**src/rtl/sanmoku_pkg.sv**
```systemverilog
// Shared types and constants for the sanmoku match controller.
// Move codes, command width and controller state encoding.
package sanmoku_pkg;

  localparam int CMD_W = 4;

  localparam logic [CMD_W-1:0] FIRST  = 4'd0;
  localparam logic [CMD_W-1:0] SECOND = 4'd2;
  localparam logic [CMD_W-1:0] THIRD  = 4'd1;
  localparam logic [CMD_W-1:0] FOURTH = 4'd3;

  typedef enum logic [2:0] {
    IDLE,
    ERST,
    WAIT_MOVE,
    STEP,
    CHECK,
    SCORE,
    DONE
  } ctrl_state_t;

  function automatic logic [3:0] sat_inc(input logic [3:0] v);
    return (v == 4'hf) ? v : v + 4'd1;
  endfunction

endpackage

```
**src/rtl/sanmoku_move_timer.sv**
```systemverilog
// Move timer: counts cycles waiting for a player move.
// Cleared by clr, flags expire on its TIMEOUT-th counted cycle.
module sanmoku_move_timer
  import sanmoku_pkg::*;
#(
  parameter int TIMEOUT = 1000
) (
  input  logic CLK,
  input  logic RST_N,
  input  logic clr,
  input  logic en,
  output logic expire
);

  localparam int W = $clog2(TIMEOUT) + 1;

  logic [W-1:0] cnt;

  assign expire = (cnt == W'(TIMEOUT - 1));

  always_ff @(posedge CLK or negedge RST_N) begin
    if (!RST_N) begin
      cnt <= '0;
    end else if (clr) begin
      cnt <= '0;
    end else if (en && !expire) begin
      cnt <= cnt + 1'b1;
    end
  end

endmodule

```
**src/rtl/sanmoku_match_ctrl.sv**
```systemverilog
// Best-of-GAMES match sequencer around the sanmoku engine.
// Handles engine reset, move handshake, timeout default and scoring.
module sanmoku_match_ctrl
  import sanmoku_pkg::*;
#(
  parameter int GAMES          = 3,
  parameter int TIMEOUT        = 1000,
  parameter int DEFAULT_CMD    = 0,
  parameter int ENG_RST_CYCLES = 2
) (
  input  logic             CLK,
  input  logic             RST_N,
  input  logic             start,
  input  logic             mv_valid,
  input  logic [CMD_W-1:0] mv_cmd,
  output logic             mv_ready,
  output logic             mv_err,
  output logic             eng_rst,
  output logic             eng_step,
  output logic [CMD_W-1:0] eng_cmd,
  input  logic             eng_isNotEnd,
  input  logic             eng_userWins,
  output logic [3:0]       game_idx,
  output logic [3:0]       user_score,
  output logic [3:0]       cpu_score,
  output logic             busy,
  output logic             timeout_pulse,
  output logic             match_done,
  output logic             user_match_win
);

  localparam logic [3:0] WIN_TGT  = 4'(GAMES / 2 + 1);
  localparam logic [3:0] LAST_G   = 4'(GAMES - 1);
  localparam logic [3:0] RST_LAST = 4'(ENG_RST_CYCLES - 1);

  ctrl_state_t state, nxt;

  logic [3:0] rst_cnt;
  logic       user_win;
  logic       hs, legal, expire;
  logic       tmr_clr, take, bad, to_fire, finish;
  logic [3:0] u_nxt, c_nxt;
  logic       restart;

  assign hs      = (state == WAIT_MOVE) && mv_valid;
  assign legal   = (mv_cmd <= FOURTH);
  assign restart = start && ((state == IDLE) || (state == DONE));

  sanmoku_move_timer #(
    .TIMEOUT(TIMEOUT)
  ) u_timer (
    .CLK   (CLK),
    .RST_N (RST_N),
    .clr   (tmr_clr),
    .en    (state == WAIT_MOVE),
    .expire(expire)
  );

  always_ff @(posedge CLK or negedge RST_N) begin
    if (!RST_N) state <= IDLE;
    else        state <= nxt;
  end

  always_comb begin
    nxt     = state;
    tmr_clr = 1'b1;
    take    = 1'b0;
    bad     = 1'b0;
    to_fire = 1'b0;
    finish  = 1'b0;
    u_nxt   = user_score;
    c_nxt   = cpu_score;
    unique case (state)
      IDLE:  if (start) nxt = ERST;
      ERST:  if (rst_cnt == RST_LAST) nxt = WAIT_MOVE;
      WAIT_MOVE: begin
        tmr_clr = hs;
        // a consumed move always beats a same-cycle expiry
        if (hs && legal) begin
          take = 1'b1;
          nxt  = STEP;
        end else if (hs) begin
          bad = 1'b1;
        end else if (expire) begin
          to_fire = 1'b1;
          nxt     = STEP;
        end
      end
      STEP:  nxt = CHECK;
      CHECK: nxt = eng_isNotEnd ? WAIT_MOVE : SCORE;
      SCORE: begin
        if (user_win) u_nxt = sat_inc(user_score);
        else          c_nxt = sat_inc(cpu_score);
        finish = ((user_win ? u_nxt : c_nxt) == WIN_TGT)
               || (game_idx == LAST_G);
        nxt = finish ? DONE : ERST;
      end
      DONE:  if (start) nxt = ERST;
      default: nxt = IDLE;
    endcase
  end

  always_ff @(posedge CLK or negedge RST_N) begin
    if (!RST_N) begin
      rst_cnt    <= '0;
      mv_err     <= 1'b0;
      eng_cmd    <= '0;
      user_win   <= 1'b0;
      user_score <= '0;
      cpu_score  <= '0;
      game_idx   <= '0;
    end else begin
      rst_cnt <= (state == ERST) ? rst_cnt + 4'd1 : 4'd0;
      mv_err  <= bad;
      if (take)         eng_cmd <= mv_cmd;
      else if (to_fire) eng_cmd <= CMD_W'(DEFAULT_CMD);
      if (state == CHECK) user_win <= eng_userWins;
      if (restart) begin
        user_score <= '0;
        cpu_score  <= '0;
        game_idx   <= '0;
      end else if (state == SCORE) begin
        user_score <= u_nxt;
        cpu_score  <= c_nxt;
        if (!finish) game_idx <= game_idx + 4'd1;
      end
    end
  end

  assign mv_ready       = (state == WAIT_MOVE);
  assign eng_rst        = (state == IDLE) || (state == ERST);
  assign eng_step       = (state == STEP);
  assign busy           = (state != IDLE) && (state != DONE);
  assign match_done     = (state == DONE);
  assign user_match_win = match_done && (user_score > cpu_score);
  assign timeout_pulse  = to_fire;

endmodule

```
**config.mk**
```make
export PLATFORM = asap7
export DESIGN_NAME = sanmoku_match_ctrl
export DESIGN_NICKNAME = d
export VERILOG_FILES = /design/src/rtl/sanmoku_pkg.sv /design/src/rtl/sanmoku_move_timer.sv /design/src/rtl/sanmoku_match_ctrl.sv
export SDC_FILE = /design/constraint.sdc
export NUM_CORES = 1
export LEC_CHECK = 0
export ABC_AREA = 1
export BUFFER_PORTS_ARGS = -buffer_cell BUFx4_ASAP7_75t_R
export CORE_ASPECT_RATIO = 1.25
export CORE_MARGIN = 1
export CORE_UTILIZATION = 53
export CORNER = BC
export DETAILED_ROUTE_END_ITERATION = 8
export PLACE_DENSITY = 0.78
export SETUP_SLACK_MARGIN = 10.0
export SLEW_MARGIN = 20
export SYNTH_ARGS = -nofsm -noshare
export SYNTH_HDL_FRONTEND = slang
export SYNTH_SLANG_ARGS = --single-unit
```
**constraint.sdc**
```tcl
# times in ps, capacitances in fF
create_clock -name CLK -period 200 [get_ports CLK]
set_clock_uncertainty 20 [all_clocks]
set_input_delay 20 -clock CLK [delete_from_list [all_inputs] [get_ports CLK]]
set_output_delay 20 -clock CLK [all_outputs]
set_load 3 [all_outputs]
```
==> results.sh <==
export IMPL_worstSetupPathType="reg2out"
export IMPL_pwr_share_seq_pct=19.6
export IMPL_violations="negative setup slack"
export IMPL_cts_buffers=5
export IMPL_grt_ovfl_total=0
export IMPL_rr_endpoint="user_score[2]$_DFFE_PN0P_"
export IMPL_fin_crit_sh_pct=106
export IMPL_synth_comb_area_leader="simple AND/OR/NAND/NOR gates"
export IMPL_power_frac_clock_pct=12.6
export IMPL_synth_area_sq_um=34.9
export IMPL_critPathArrivalTime_ps=172
export IMPL_clk_pin_slew_ps=26
export IMPL_drt_total_wl_um=674
export IMPL_layout_setup_ws_ps=-12.1
export IMPL_async_flop_share_pct=100
export IMPL_ys_flop_type="DFFASRHQNx1"
export IMPL_synth_area_per_cell_sq_um=0.129
export IMPL_drt_m2_wl_um=221
export IMPL_cts_tree="done"
export IMPL_p_per_area_nw_per_um2=31800
export IMPL_min_path_type="in2async"
export IMPL_synth_fa_ha_area_share_pct=0.376
export IMPL_slew_viol_final=0
export IMPL_vias=2622
export IMPL_ir_drop_v=0.00861
export IMPL_fin_setup_tns_ps=-50.3
export IMPL_core_area_sq_um=64.0
export IMPL_place_area_sq_um=43.1
export IMPL_cp_end_kind="primary output"
export IMPL_fmax_mhz=4720
export IMPL_rows=33
export IMPL_setup_violations=13
export IMPL_postSynthCellCount=271
export IMPL_m4_length_um=40
export IMPL_ys_seq_area_share_pct=36.9
export IMPL_startpoint="state[2]$_DFFE_PN0P_"
export IMPL_min_period_ps=212
export IMPL_die_w_um=9.26
export IMPL_floorplan_initialDensity_pct=54.5
export IMPL_ys_types=30
export IMPL_hpwl_um=490
export IMPL_antenna_cells=0
export IMPL_swShare_pct=46.2
export IMPL_yosysWarningCount=1
export IMPL_reg2regPathDepth=9
export IMPL_die_h_um=11.1
export IMPL_synth_seq_cells=34
export IMPL_critPathRequiredTime_ps=160
export IMPL_crit_path_end="user_match_win"
export IMPL_critPathMaxFanout=5
export IMPL_wl_per_cell_um=1.43
export IMPL_route_antenna_remaining_nets=0
export IMPL_syn_to_final_growth_pct=40.0
export IMPL_worst_pin_slew_ps=116
export IMPL_synthXorXnorAreaFrac_pct=2.30
export IMPL_hold_viol_final=0
export IMPL_place_congestion=0.542
export IMPL_via_per_inst=5.56
export IMPL_top_level_ports=34
export IMPL_htreeDepth=2
export IMPL_preCtsSetupSlack_ps=9.11
export IMPL_cts_num_sinks=34
export IMPL_p_int_w=0.000835
export IMPL_grt_pass1_vias=2584
export IMPL_final_area_sq_um=48.9
export IMPL_layout_drive_gt1_share_pct=38.7
export IMPL_dieArea_sq_um=103
export IMPL_clock_path_buffers=2
export IMPL_yosys_area_share_simple_pct=32.3
export IMPL_rsz0062_at_grt="true"
export IMPL_synth_compound_area_share_pct=18.2
export IMPL_firstDrtPassIters=4
export IMPL_drt_iter0_drc=21
export IMPL_p_comb_share_pct=67.8
export IMPL_power_leakage_nw=29.0
export IMPL_ff2ff_setup_slack_ps=-3
export IMPL_grtUsageTotal_pct=8.41
export IMPL_timing_slew_headroom_pct=63.8
export IMPL_grt_max_degree=35
export IMPL_drc=0
export IMPL_cap_violations=0
export IMPL_portBuffers=31
export IMPL_cts_root_buf="BUFx2"
export IMPL_m3_length_um=399
export IMPL_switchingPower_w=0.000717
export IMPL_finalNetCount=415
export IMPL_grt_pass1_wl_mm=1.14
export IMPL_clock_latency_ps=39
export IMPL_outcome="finished, violations left"
export IMPL_start_kind="flop"
export IMPL_reg2reg_from="state[1]$_DFFE_PN0P_"
[sequential cells by signal (all words and copies together), names as in the netlist]
| register | count |
|---|---|
| game_idx | 4 |
| mv_err | 1 |
| user_score | 4 |
| user_win | 1 |
| eng_cmd | 2 |
| cpu_score | 4 |
| u_timer.cnt | 11 |
| state | 3 |
| rst_cnt | 4 |
[cell usage after synthesis (2+ instances only)]
cell type,instances,area [sq um]
AND2x2,7,0.612
AND3x1,12,1.05
AND4x1,2,0.204
AO21x1,12,1.05
AOI21x1,15,1.75
BUFx2,4,0.292
BUFx6f,2,0.292
DFFASRHQNx1,34,12.9
INVx1,45,1.97
INVx2,3,0.175
INVx3,2,0.146
NAND2x1,38,3.32
NAND2x2,5,0.729
NAND3x1,10,1.60
NOR2x1,32,2.80
NOR3x1,2,0.321
OA21x2,6,0.612
OAI21x1,24,2.80
XOR2x2,5,0.802
[worst min-delay path by stage]
stage                     startpoint                       end  slack, ps
after global routing           RST_N   game_idx[2]$_DFFE_PN0P_          4
after CTS                  mv_cmd[0]    eng_cmd[0]$_DFFE_PN0P_        0.3
final                          RST_N   game_idx[2]$_DFFE_PN0P_          5
after global placement         RST_N   game_idx[2]$_DFFE_PN0P_         13
after floorplan                RST_N  cpu_score[0]$_DFFE_PN0P_        -17
after detailed placement       RST_N   game_idx[2]$_DFFE_PN0P_         13
[critical path: stages (launching register included)]
cell and delay (ps):
DFFASRHQNx1 46, BUFx6f 19, NOR2x2 9, NAND2x2 8, INVx2 7, OA21x2 16
OA21x2 17, BUFx6f 12
[metrics by stage]
step,std cells,util (%),hold slack (ps),total power (W)
6_report,472,76.4,4.50,0.00155
5_1_grt,472,76.4,3.93,0.00161
4_1_cts,463,74.8,0.261,0.00154
3_5_place_dp,420,67.3,12.8,0.00120
3_3_place_gp,420,67.3,13.0,0.00119
2_1_floorplan,305,-,-16.9,0.000981
[power groups by stage]
| stage | combinational, W | sequential [W] | clock (W) |
|---|---|---|---|
| after CTS | 0.00103 | 0.000304 | 0.000199 |
| after floorplan | 0.000666 | 0.000316 | 0 |
| after detailed placement | 0.000886 | 0.000313 | 0 |
| after global placement | 0.000875 | 0.000312 | 0 |
| after global routing | 0.00109 | 0.000307 | 0.000206 |
| final | 0.00105 | 0.000304 | 0.000196 |
[layout make-up]
| class | instances | area (sq um) |
|---|---|---|
| flip-flops and latches | 34 | 12.9 |
| repair buffers | 100 | 9.74 |
| clock inverters | 1 | 0.0729 |
| fillers | 322 | 15.1 |
| clock buffers | 7 | 0.831 |
| inverters | 52 | 2.67 |
| multi-input cells | 176 | 19.2 |
| well taps | 66 | 1.92 |
| tie cells | 36 | 1.57 |
[layer usage]
metal  GRT usage [%]  part of all wire [%]  vias to the layer above
M1                 -                     -                     1073
M2              16.3                    33                     1419
M3              20.3                    59                      107
M4              1.74                   5.9                       23
M5              2.06                   1.9                        0
M6                 0                     0                        0
M7                 0                     0                        -
[cells in the final DEF (no fill, tap or decap), drive strengths merged, types with 7 or more instances in the layout]
cell / n
TIEHI: 34
NAND3: 11
OAI21: 24
INV: 53
DFFASRHQN: 34
AND2: 7
BUF: 107
NOR2: 33
AOI21: 15
AO21: 12
NAND2: 43
AND3: 12
[cells by family after synthesis]
logic type	Yosys count
other	2
and+or+nand+nor	112
buffers and inverters	59
xor gates and xnor gates	5
AOI/OAI and AO/OA	58
DFF	34
adders and majority gates	1
[timing repair]
item | in CTS | in global routing
hold endpoints to repair | 47 | 3
setup endpoints to repair | 18 | 29
resized for setup | 25 | 7
hold buffers | 11 | 3
setup buffers | 24 | 7
pin swaps | 8 | 7
Note: power is estimated with default switching activity, not from simulation.
